**config.mk**
```make
export PLATFORM = asap7
export DESIGN_NAME = fnd_timer_display
export DESIGN_NICKNAME = d
export VERILOG_FILES = /design/src/rtl/fnd_timer_display.sv
export SDC_FILE = /design/constraint.sdc
export NUM_CORES = 1
export LEC_CHECK = 0
export ABC_AREA = 1
export BUFFER_PORTS_ARGS = -buffer_cell BUFx2_ASAP7_75t_R
export CAP_MARGIN = 10
export CORE_MARGIN = 1.2
export CORE_UTILIZATION = 56
export CORNER = BC
export DETAILED_ROUTE_END_ITERATION = 10
export MAX_ROUTING_LAYER = M5
export PLACE_DENSITY = 0.76
export SYNTH_ARGS = -nofsm -noshare
export SYNTH_HDL_FRONTEND = slang
export SYNTH_SLANG_ARGS = --single-unit
```
**constraint.sdc**
```tcl
# times in ps, capacitances in fF
create_clock -name clk -period 397 [get_ports clk]
set_input_delay 39.7 -clock clk [delete_from_list [all_inputs] [get_ports clk]]
set_output_delay 39.7 -clock clk [all_outputs]
set_load 1 [all_outputs]
```
**src/rtl/fnd_timer_display.sv**
```systemverilog
// MM:SS timer display for a 4-digit common-anode FND: converts a seconds count with a
// subtract-only FSM and scans the digits, with a blinking colon and a FINISH flash.
module fnd_timer_display #(
    parameter int unsigned SEC_W     = 11,
    parameter int unsigned SCAN_DIV  = 100_000,
    parameter int unsigned BLINK_DIV = 50_000_000
) (
    input  logic             clk,
    input  logic             reset,
    input  logic [SEC_W-1:0] i_sec,
    input  logic             i_run,
    input  logic [3:0]       i_state,
    output logic [3:0]       o_fnd_com,
    output logic [7:0]       o_fnd_data
);

    localparam int unsigned SCAN_W  = (SCAN_DIV > 1) ? $clog2(SCAN_DIV) : 1;
    localparam int unsigned BLINK_W = (BLINK_DIV > 1) ? $clog2(BLINK_DIV) : 1;

    typedef enum logic [2:0] {StIdle, StDiv60, StDiv10M, StDiv10S, StLoad} conv_st_e;

    conv_st_e           r_conv_st, w_conv_st;
    logic [SEC_W-1:0]   r_cap, w_cap;
    logic [SEC_W-1:0]   r_rem, w_rem;
    logic [SEC_W-1:0]   r_min, w_min;
    logic [3:0]         r_min_t, w_min_t;
    logic [3:0]         r_sec_t, w_sec_t;
    logic               w_load;
    logic [3:0]         r_dig0, r_dig1, r_dig2, r_dig3;
    logic [SCAN_W-1:0]  r_scan_cnt;
    logic [1:0]         r_idx;
    logic [BLINK_W-1:0] r_blink_cnt;
    logic               r_blink_on, r_run_q, r_fin_q;
    logic               w_fin, w_run_mode, w_dp;
    logic [3:0]         w_digit, w_com;
    logic [7:0]         w_data;

    function automatic logic [7:0] seg7(input logic [3:0] d);
        case (d)
            4'd0:    seg7 = 8'hC0;
            4'd1:    seg7 = 8'hF9;
            4'd2:    seg7 = 8'hA4;
            4'd3:    seg7 = 8'hB0;
            4'd4:    seg7 = 8'h99;
            4'd5:    seg7 = 8'h92;
            4'd6:    seg7 = 8'h82;
            4'd7:    seg7 = 8'hF8;
            4'd8:    seg7 = 8'h80;
            4'd9:    seg7 = 8'h90;
            default: seg7 = 8'hFF;
        endcase
    endfunction

    // Conversion: one subtract per cycle, digits only published in StLoad.
    always_comb begin
        w_conv_st = r_conv_st;
        w_cap     = r_cap;
        w_rem     = r_rem;
        w_min     = r_min;
        w_min_t   = r_min_t;
        w_sec_t   = r_sec_t;
        w_load    = 1'b0;
        case (r_conv_st)
            StIdle: begin
                if (i_sec != r_cap) begin
                    w_cap     = i_sec;
                    w_rem     = i_sec;
                    w_min     = '0;
                    w_min_t   = '0;
                    w_sec_t   = '0;
                    w_conv_st = StDiv60;
                end
            end
            StDiv60: begin
                if (r_rem >= SEC_W'(60)) begin
                    w_rem = r_rem - SEC_W'(60);
                    w_min = r_min + SEC_W'(1);
                end else begin
                    w_conv_st = StDiv10M;
                end
            end
            StDiv10M: begin
                if (r_min >= SEC_W'(10)) begin
                    w_min   = r_min - SEC_W'(10);
                    w_min_t = r_min_t + 4'd1;
                end else begin
                    w_conv_st = StDiv10S;
                end
            end
            StDiv10S: begin
                if (r_rem >= SEC_W'(10)) begin
                    w_rem   = r_rem - SEC_W'(10);
                    w_sec_t = r_sec_t + 4'd1;
                end else begin
                    w_conv_st = StLoad;
                end
            end
            StLoad: begin
                w_load    = 1'b1;
                w_conv_st = StIdle;
            end
            default: w_conv_st = StIdle;
        endcase
    end

    always_ff @(posedge clk or posedge reset) begin
        if (reset) begin
            r_conv_st <= StIdle;
            r_cap     <= '0;
            r_rem     <= '0;
            r_min     <= '0;
            r_min_t   <= '0;
            r_sec_t   <= '0;
            r_dig0    <= '0;
            r_dig1    <= '0;
            r_dig2    <= '0;
            r_dig3    <= '0;
        end else begin
            r_conv_st <= w_conv_st;
            r_cap     <= w_cap;
            r_rem     <= w_rem;
            r_min     <= w_min;
            r_min_t   <= w_min_t;
            r_sec_t   <= w_sec_t;
            if (w_load) begin
                r_dig0 <= r_rem[3:0];
                r_dig1 <= r_sec_t;
                r_dig2 <= r_min[3:0];
                r_dig3 <= r_min_t;
            end
        end
    end

    always_ff @(posedge clk or posedge reset) begin
        if (reset) begin
            r_scan_cnt <= '0;
            r_idx      <= '0;
        end else if (r_scan_cnt == SCAN_W'(SCAN_DIV - 1)) begin
            r_scan_cnt <= '0;
            r_idx      <= r_idx + 2'd1;
        end else begin
            r_scan_cnt <= r_scan_cnt + SCAN_W'(1);
        end
    end

    // Blink phase restarts ON at run start and at FINISH entry.
    always_ff @(posedge clk or posedge reset) begin
        if (reset) begin
            r_blink_cnt <= '0;
            r_blink_on  <= 1'b1;
            r_run_q     <= 1'b0;
            r_fin_q     <= 1'b0;
        end else begin
            r_run_q <= i_run;
            r_fin_q <= w_fin;
            if ((i_run && !r_run_q) || (w_fin && !r_fin_q)) begin
                r_blink_cnt <= '0;
                r_blink_on  <= 1'b1;
            end else if (r_blink_cnt == BLINK_W'(BLINK_DIV - 1)) begin
                r_blink_cnt <= '0;
                r_blink_on  <= ~r_blink_on;
            end else begin
                r_blink_cnt <= r_blink_cnt + BLINK_W'(1);
            end
        end
    end

    always_comb begin
        w_fin      = 1'b0;
        w_run_mode = 1'b0;
        casez (i_state)
            4'b1???: w_fin      = 1'b1;
            4'b01??: w_run_mode = 1'b1;
            default: ;
        endcase
        w_dp = (w_run_mode && i_run) ? r_blink_on : 1'b1;
        case (r_idx)
            2'd0:    w_digit = r_dig0;
            2'd1:    w_digit = r_dig1;
            2'd2:    w_digit = r_dig2;
            default: w_digit = r_dig3;
        endcase
        w_data = seg7(w_digit);
        if (r_idx == 2'd3 && r_dig3 == 4'd0) begin
            w_data = 8'hFF;
        end
        if (r_idx == 2'd2 && w_dp) begin
            w_data[7] = 1'b0;
        end
        w_com = ~(4'b0001 << r_idx);
        if (w_fin && !r_blink_on) begin
            w_com  = 4'b1111;
            w_data = 8'hFF;
        end
    end

    always_ff @(posedge clk or posedge reset) begin
        if (reset) begin
            o_fnd_com  <= 4'b1111;
            o_fnd_data <= 8'hFF;
        end else begin
            o_fnd_com  <= w_com;
            o_fnd_data <= w_data;
        end
    end

endmodule

```
==> results of run 1 <==
-- registers in the layout (all words and copies together) (netlist names), 2 cells and up --
signal       cells
r_blink_cnt     26
r_scan_cnt      17
r_cap           11
r_min           11
r_rem           11
o_fnd_data       8
o_fnd_com        4
r_dig0           4
r_dig1           4
r_dig2           4
r_dig3           4
r_min_t          4
r_sec_t          4
r_conv_st        3
r_idx            2
-- area by class of cell --
cell class	instances	area, sq um	area share
clock buffers	26	4.61	0.0381
clock inverters	2	0.146	0.00120
inverters	127	5.61	0.0464
multi-input cells	514	53.8	0.445
flip-flops and latches	120	45.5	0.376
well taps	100	2.92	0.0241
tie cells	120	5.25	0.0434
repair buffers	43	3.22	0.0266
-- how the worst max path moves through the flow --
| stage | startpoint | end | slack (ps) |
|---|---|---|---|
| after floorplan | reset | o_fnd_com[0] | 31 |
| after global placement | r_conv_st[1] | r_min[7] | 105 |
| after detailed placement | r_conv_st[1] | r_min[8] | 104 |
| after CTS | r_conv_st[1] | r_min[8] | 101 |
| after global routing | r_conv_st[1] | r_min[5] | 85 |
| final | r_conv_st[1] | r_min[5] | 99 |
-- synth_stat cells, types with 5 or more instances --
| cell type | number |
|---|---|
| OR2x2 | 5 |
| AOI21x1 | 26 |
| AND3x1 | 48 |
| NAND2x2 | 6 |
| NOR2x1 | 80 |
| OA21x2 | 28 |
| INVx1 | 125 |
| OR4x1 | 5 |
| OAI21x1 | 39 |
| AO21x1 | 56 |
| NAND2x1 | 102 |
| AO32x1 | 5 |
| DFFASRHQNx1 | 120 |
| AOI22x1 | 8 |
| BUFx3 | 5 |
| AND4x1 | 6 |
| XOR2x2 | 28 |
| NAND3x1 | 14 |
| BUFx2 | 14 |
| AND2x2 | 28 |
-- per-stage QoR --
step                hold slack, ps  instance area, sq um   util
finish                        4.76                   121  0.651
CTS                           2.03                   121  0.651
global placement              36.8                   115  0.620
floorplan                     29.7                   112      -
global route                 0.904                   121  0.651
detailed placement            37.1                   115  0.620
-- kinds of logic after synthesis --
family,Yosys count,synth area share
buf+inv,151,0.0730
simple gates,314,0.286
compound gates,170,0.172
xor+xnor,30,0.0449
flops,120,0.424
other cells,1,0.000408
-- power breakdown --
part | leakage (nW) | internal (W) | total [W] | switching (W)
combinational | 41.7 | 0.000417 | 0.000993 | 0.000576
clock | 4.36 | 0.000318 | 0.000491 | 0.000173
sequential | 13.1 | 0.000523 | 0.000642 | 0.000120
-- routing by layer --
layer  vias to the layer above  GRT usage  part of all wire
M3                         223      0.158              0.51
M2                        3854      0.187              0.41
M5                           0     0.0161             0.013
M4                          21     0.0225             0.068
M7                           -          -                 0
M6                           0          -                 0
M1                        2709          -                 -
-- layout by cell type (no fill, tap or decap), types with 2 or more instances in the layout --
master and n:
AND2x2 28, AND2x4 2, AND3x1 48, AND4x1 6, AND5x1 2, AO21x1 56
AO22x1 2, AO32x1 5, AOI211x1 3, AOI21x1 26, AOI22x1 8, BUFx10 16
BUFx12 3, BUFx2 46, DFFASRHQNx1 120, INVx1 124, INVx2 2, INVx3 3
NAND2x1 102, NAND2x2 6, NAND3x1 14, NAND3x2 3, NOR2x1 80, NOR2x2 2
NOR3x1 3, NOR3x2 2, OA21x2 28, OAI21x1 39, OR2x2 5, OR3x1 3
OR4x1 5, OR5x1 3, TIEHIx1 120, XNOR2x2 2, XOR2x2 28
-- worst max-delay path, stage by stage (launching register included) --
cell and delay (ps):
DFFASRHQNx1 52, INVx1 19, AND3x1 54, INVx1 33, NOR3x1 57, NOR3x2 45, NAND2x1 18, NAND2x1 7
-- timing repair --
item,in CTS,in global routing
setup buffers,0,0
hold endpoints to repair,15,0
hold buffers,14,0
==> reports/summary.txt, run 1 <==
Initial Util: 0.577
Layout Cells excl Fill: 1052
Peak VDD IR: 5.02 mV
port bufs: 27
largest net degree at the start of global routing: 63
via count: 6807
Die Y-Extent: 16.2 um
static leakage: 59.2 nW
routability congestion estimate: 0.570
WL M2: 663 um
Final ANT Viol Nets: 0
Slew Viols, Final: 0
FF-to-FF End: r_min[5]
DR WL M4: 110 um
vias in the first global route: 6212
CP Class: reg -> reg
First-pass DRT Iterations: 4
ys flop type: DFFASRHQNx1
Worst Hold Path EP: o_fnd_data[7]
final WL: 1610 um
Max Root-Sink Buffers: 2
diode count: 0
worst-case reg-to-reg path depth: 7
top cell type's share of synthesized area: 0.424
Power Total: 0.00213 W
Least-Margin Pin Slew: 197 ps
Seq/Total Area, Yosys: 0.424
Congestion Overflow GR: 0
Avg WL per Cell: 1.53 um
Syn Area/Cell: 0.136 sq um
Slew HR: 0.385
Final period util: 0.752
die area: 264 sq um
Post-Synthesis Cell Area: 107 sq um
row count: 50
area grow syn2layout: 12.9%
Clock Latency Late Sink: 62 ps
Num CTS Buffers: 17
ranking of synthesized cells by area: DFFASRHQNx1, NAND2x1, NOR2x1, INVx1, AO21x1
Async SR Flop Fraction: 1.00
CTS H-tree lvls: 4
post-route setup slack: 98.6 ps
CP Max Fanout: 12
Die Span X: 16.2 um
CP required: 452 ps
WP data arrival: 353 ps
Overall Global Routing Usage: 0.102
R2R Setup Slk: 99 ps
# setup viols final: 0
min-delay src: i_state[2]
Highest Clock Rate: 3350 MHz
R2R Path Start: r_conv_st[1]
FILL cells: 1008
FF+latch count, synth: 120
Hold Crit Class: in -> reg
pwr/cell area: 17600 nW/um^2
# placed instances: 1010
cell taking the most area after synthesis: DFFASRHQNx1
CP Launch Type: flip-flop
DRT iter0 DRCs: 174
clock sinks: 120
Synth Warn #: 1
M3 wire length: 815 um
Setup Skew: 4.48 ps
DP Worst Slack: 104 ps
Crit. End Element: flip-flop
Worst-path clk slew: 10 ps
worst hold stages: 3
post-CTS sizing: 0
via/cell ratio: 6.47
status: completed
CTS root buffer: BUFx4
minimum clock period: 298 ps
core area: 186 sq um
NumNets Final: 961
Unique masters post-synth: 39
Setup TNS: 0 ps
detailed placement HPWL: 1170 um
Ports: 30
Hold Vio Cnt, Final: 0
max cap viols: 0
DRC Markers: 0
CTS tree: built
RSZ-0062 raised after global routing: no
first-pass GRT wire length: 2760 um
layout cell share with drive strength beyond 1: 0.190
Synth Instances: 786
(Power assumes the default switching activity.)
==> run 2, diff against run 1 <==
--- a/config.mk
+++ b/config.mk
@@ -13,7 +13,7 @@
 export CORNER = BC
 export DETAILED_ROUTE_END_ITERATION = 10
 export MAX_ROUTING_LAYER = M5
-export PLACE_DENSITY = 0.76
+export PLACE_DENSITY = 0.79
 export SYNTH_ARGS = -nofsm -noshare
 export SYNTH_HDL_FRONTEND = slang
 export SYNTH_SLANG_ARGS = --single-unit
==> constraint.sdc (replaced) <==
# times in ps, capacitances in fF
create_clock -name clk -period 254 [get_ports clk]
set_input_delay 25.4 -clock clk [delete_from_list [all_inputs] [get_ports clk]]
set_output_delay 25.4 -clock clk [all_outputs]
set_load 1 [all_outputs]
==> run 2 against run 1 <==
Combinational power is 70% higher. Sequential share of layout area is 1.3 points lower. Fmax is 24% higher. Largest cell class unchanged.
==> reports/summary.txt, run 2 (synthesis gave the netlist of run 1 again) <==
area grow syn2layout: 16.9%
WP data arrival: 285 ps
port bufs: 27
CP Buf/Inv Count: 0
CTS tree: built
Peak VDD IR: 8.51 mV
Overall Global Routing Usage: 0.108
Least-Margin Pin Slew: 123 ps
Die Y-Extent: 16.2 um
Critical Path Max Stage Delay: 53 ps
CTS H-tree lvls: 4
CP Class: reg -> reg
Hold Vio Cnt, Final: 0
# placed instances: 1036
Crit. End Element: flip-flop
Setup Skew: 4.95 ps
First-pass DRT Iterations: 3
post-route setup slack: 13.7 ps
CP max-delay cell: DFFASRHQNx1
Final ANT Viol Nets: 0
FILL cells: 946
top flop regs: r_blink_cnt x26, r_scan_cnt x17
# setup viols final: 0
Layout Cells excl Fill: 1101
Initial Util: 0.577
Highest Clock Rate: 4160 MHz
Most flops, register: r_blink_cnt
commonest non-fill, non-tap cell in the layout: INVx1
RSZ-0062 raised after global routing: no
max cap viols: 0
minimum clock period: 240 ps
Setup TNS: 0 ps
DP Worst Slack: 17.4 ps
detailed placement HPWL: 1230 um
Congestion Overflow GR: 0
pwr/cell area: 27400 nW/um^2
Critical Path, Cell by Cell: NOR2x2 > NAND2x2 > OA21x2 > NAND3x2 > OAI21x1 > NOR2x2 > NOR2x1 > AOI21x1
DRT iter0 DRCs: 138
layout cell share with drive strength beyond 1: 0.230
# Post-CTS Setup Buffers: 0
diode count: 0
CP required: 299 ps
NumNets Final: 1006
final WL: 1710 um
first-pass GRT wire length: 2910 um
Num CTS Buffers: 17
clock sinks: 120
max FFs per register: 26
core area: 186 sq um
row count: 50
CP Launch Type: flip-flop
routability congestion estimate: 0.591
vias in the first global route: 6423
cell family with most CP delay: simple AND/OR/NAND/NOR gates
static leakage: 62.6 nW
CP dominant cell by count: NOR2x2
Worst-path clk slew: 14 ps
Slew Viols, Final: 0
Slew HR: 0.616
CTS root buffer: BUFx4
largest net degree at the start of global routing: 49
via count: 7021
die area: 264 sq um
Ports: 30
Hold Crit Class: in -> async
Max Root-Sink Buffers: 2
Die Span X: 16.2 um
Hold WS: 1.40 ps
most frequent cells in the layout: INVx1, DFFASRHQNx1, TIEHIx1, NAND2x1, NOR2x1
via/cell ratio: 6.38
DRC Markers: 0
Clock Latency Late Sink: 62 ps
Avg WL per Cell: 1.55 um
CP Max Fanout: 17
Final period util: 0.946
status: completed
==> run 2: cell count changes in the layout (fill, tap and decap cells not counted), sizes merged <==
cell / previous run / this run
BUF: 69 / 108
CKINVDC: 0 / 1
INV: 129 / 138
==> run 2: layout make-up <==
type / instances / area, sq um / area share
clock buffer: 20 / 3.85 / 0.0307
clock inverter: 12 / 1.31 / 0.0105
inverter: 127 / 5.61 / 0.0448
multi-input combinational: 514 / 53.8 / 0.430
sequential: 120 / 45.5 / 0.363
tap: 100 / 2.92 / 0.0233
tie: 120 / 5.25 / 0.0419
timing repair buffer: 88 / 7.00 / 0.0559
==> run 2: timing repair <==
action                                 CTS  global route
endpoints found under the hold margin   58             2
hold buffers                            32             1
gates resized for setup                  0             0
==> run 2: where the power goes <==
group	switching [W]	leakage, nW	internal [W]
logic	0.000972	45.1	0.000721
clock network	0.000334	4.48	0.000451
registers	0.000140	13.1	0.000815
==> run 2: final timing paths <==
path                          startpoint  slack [ps]  cells after the start            end
min reg2reg                r_scan_cnt[0]          36                      0  r_scan_cnt[0]
max in group asynchronous          reset         174                      4       r_rem[2]
max                             r_rem[3]          14                      8      r_rem[10]
min in group clk                i_sec[9]           5                      4       r_cap[9]
min                                reset           1                      3  r_scan_cnt[8]
max reg2reg                     r_rem[3]          14                      8      r_rem[10]
==> run 2: tightest hold or removal path: stages <==
cell,delay (ps)
BUFx2,11
BUFx2,13
INVx3,37
==> run 2: routing by layer <==
metal  vias up  wire, um  global-route usage
M3         284       873               0.168
M2        3916       695               0.197
M6           0         0                   -
M5           0        19              0.0169
M1        2803         -                   -
M4          18       117              0.0225
M7           -         0                   -
==> run 2: stage by stage <==
step	utilization	area, sq um	total power [W]
3_5_place_dp	0.633	118	0.00265
4_1_cts	0.673	125	0.00344
6_report	0.674	125	0.00343
3_3_place_gp	0.633	118	0.00263
2_1_floorplan	-	112	0.00248
5_1_grt	0.674	125	0.00356
==> run 3, diff against run 2 <==
--- a/config.mk
+++ b/config.mk
@@ -13,7 +13,9 @@
 export CORNER = BC
 export DETAILED_ROUTE_END_ITERATION = 10
 export MAX_ROUTING_LAYER = M5
-export PLACE_DENSITY = 0.79
+export PLACE_DENSITY = 0.76
+export REMOVE_ABC_BUFFERS = 1
+export SLEW_MARGIN = 20
 export SYNTH_ARGS = -nofsm -noshare
 export SYNTH_HDL_FRONTEND = slang
 export SYNTH_SLANG_ARGS = --single-unit
==> constraint.sdc (replaced) <==
# times in ps, capacitances in fF
create_clock -name clk -period 280 [get_ports clk]
set_input_delay 28 -clock clk [delete_from_list [all_inputs] [get_ports clk]]
set_output_delay 28 -clock clk [all_outputs]
set_load 1 [all_outputs]
==> run 3 against run 2 <==
Via count is 1.1% lower. Non-clock buffer count is 14 lower. Highest routed layer unchanged. Sequential share of layout area is 0.27 points higher.
==> reports/summary.txt, run 3 (synthesis gave the netlist of run 1 again) <==
status: completed
area grow syn2layout: 16.0%
first-pass GRT wire length: 2940 um
top flop regs: r_blink_cnt x26, r_scan_cnt x17
Setup Skew: 4.63 ps
Slew HR: 0.376
Highest Clock Rate: 3870 MHz
Ports: 30
layout cell share with drive strength beyond 1: 0.218
Hold Vio Cnt, Final: 0
DRT iter0 DRCs: 142
DRC Markers: 0
Worst-path clk slew: 11 ps
Clock Latency Late Sink: 63 ps
DP Worst Slack: 26.3 ps
WL M2: 692 um
Final ANT Viol Nets: 0
DR WL M4: 111 um
Final period util: 0.923
M3 wire length: 860 um
CTS tree: built
Crit. End Element: flip-flop
RSZ-0062 raised after global routing: no
final core occ: 0.669
Die Y-Extent: 16.2 um
die area: 264 sq um
Initial Util: 0.577
pwr/cell area: 25300 nW/um^2
Hold Crit Class: in -> reg
row count: 50
detailed placement HPWL: 1220 um
core area: 186 sq um
routability congestion estimate: 0.554
Overall Global Routing Usage: 0.109
via/cell ratio: 6.39
NumNets Final: 992
final WL: 1690 um
WP data arrival: 304 ps
Max Root-Sink Buffers: 2
diode count: 0
commonest non-fill, non-tap cell in the layout: INVx1
CP Launch Type: flip-flop
minimum clock period: 258 ps
First-pass DRT Iterations: 3
via count: 6941
Num CTS Buffers: 17
Peak VDD IR: 7.79 mV
largest net degree at the start of global routing: 66
max FFs per register: 26
Most flops, register: r_blink_cnt
vias in the first global route: 6388
clock sinks: 120
Avg WL per Cell: 1.55 um
Congestion Overflow GR: 0
CP required: 326 ps
Setup TNS: 0 ps
Power Total: 0.00315 W
CP Max Fanout: 18
CP Class: reg -> reg
Die Span X: 16.2 um
Slew Viols, Final: 0
post-CTS sizing: 0
Least-Margin Pin Slew: 200 ps
CTS root buffer: BUFx4
# setup viols final: 0
CTS H-tree lvls: 4
most frequent cells in the layout: INVx1, DFFASRHQNx1, TIEHIx1, NAND2x1, NOR2x1
max cap viols: 0
static leakage: 62.0 nW
port bufs: 27
post-route setup slack: 21.6 ps
[run 3: changes by cell type in the layout (fill, tap and decap cells not counted), sizes merged]
cell and delta:
BUF -7, CKINVDC -1, INV -7
[run 3: path summary, 6_finish.rpt]
path | from | to | slack [ps] | cells past startpoint
hold reg to reg | r_scan_cnt[0] | r_scan_cnt[0] | 37 | 0
min in group asynchronous | reset | r_fin_q | 12 | 3
hold / removal | i_state[2] | o_fnd_data[7] | 3 | 4
max in group asynchronous | reset | r_sec_t[3] | 176 | 4
setup reg to reg | r_rem[2] | r_rem[7] | 22 | 8
setup / recovery | r_rem[2] | r_rem[7] | 22 | 8
[run 3: worst max-delay path, cell delays in order, from the launching register on]
cell and delay [ps]:
DFFASRHQNx1 65, NOR2x2 16, NAND2x2 11, OA21x2 26, NAND3x2 18, OAI21x1 25
NOR2x2 44, NOR2x1 18, AOI21x1 12
[run 3: layout make-up]
type,count,area [sq um]
Fill cell,983,61.6
Clock buffer,27,5.19
Tie cell,120,5.25
Timing Repair Buffer,74,5.72
Tap cell,100,2.92
Multi-Input combinational cell,514,53.8
Sequential cell,120,45.5
Clock inverter,4,0.321
Inverter,127,5.61
[run 3: power by group]
part           switching (W)  internal (W)
Clock               0.000266      0.000516
Sequential          0.000148      0.000741
Combinational       0.000853      0.000625
Total                0.00127       0.00188
[run 3: stage by stage]
stage          cell area, sq um  cells  hold slack (ps)
2_1_floorplan               110    881             18.0
3_3_place_gp                117   1026             31.2
3_5_place_dp                117   1026             31.0
4_1_cts                     124   1086             1.46
5_1_grt                     124   1086             1.50
6_report                    124   1086             2.97
[run 3: layer usage]
| layer | vias up | track usage | share of wire |
|---|---|---|---|
| M7 | - | - | 0 |
| M6 | 0 | - | 0 |
| M5 | 0 | 0.0207 | 0.014 |
| M4 | 31 | 0.0201 | 0.066 |
| M3 | 252 | 0.168 | 0.51 |
| M2 | 3884 | 0.200 | 0.41 |
| M1 | 2774 | - | - |
[run 3: repair_timing]
item,CTS,global route
endpoints found under the hold margin,28,0
setup buffers,0,0
hold buffers,29,0
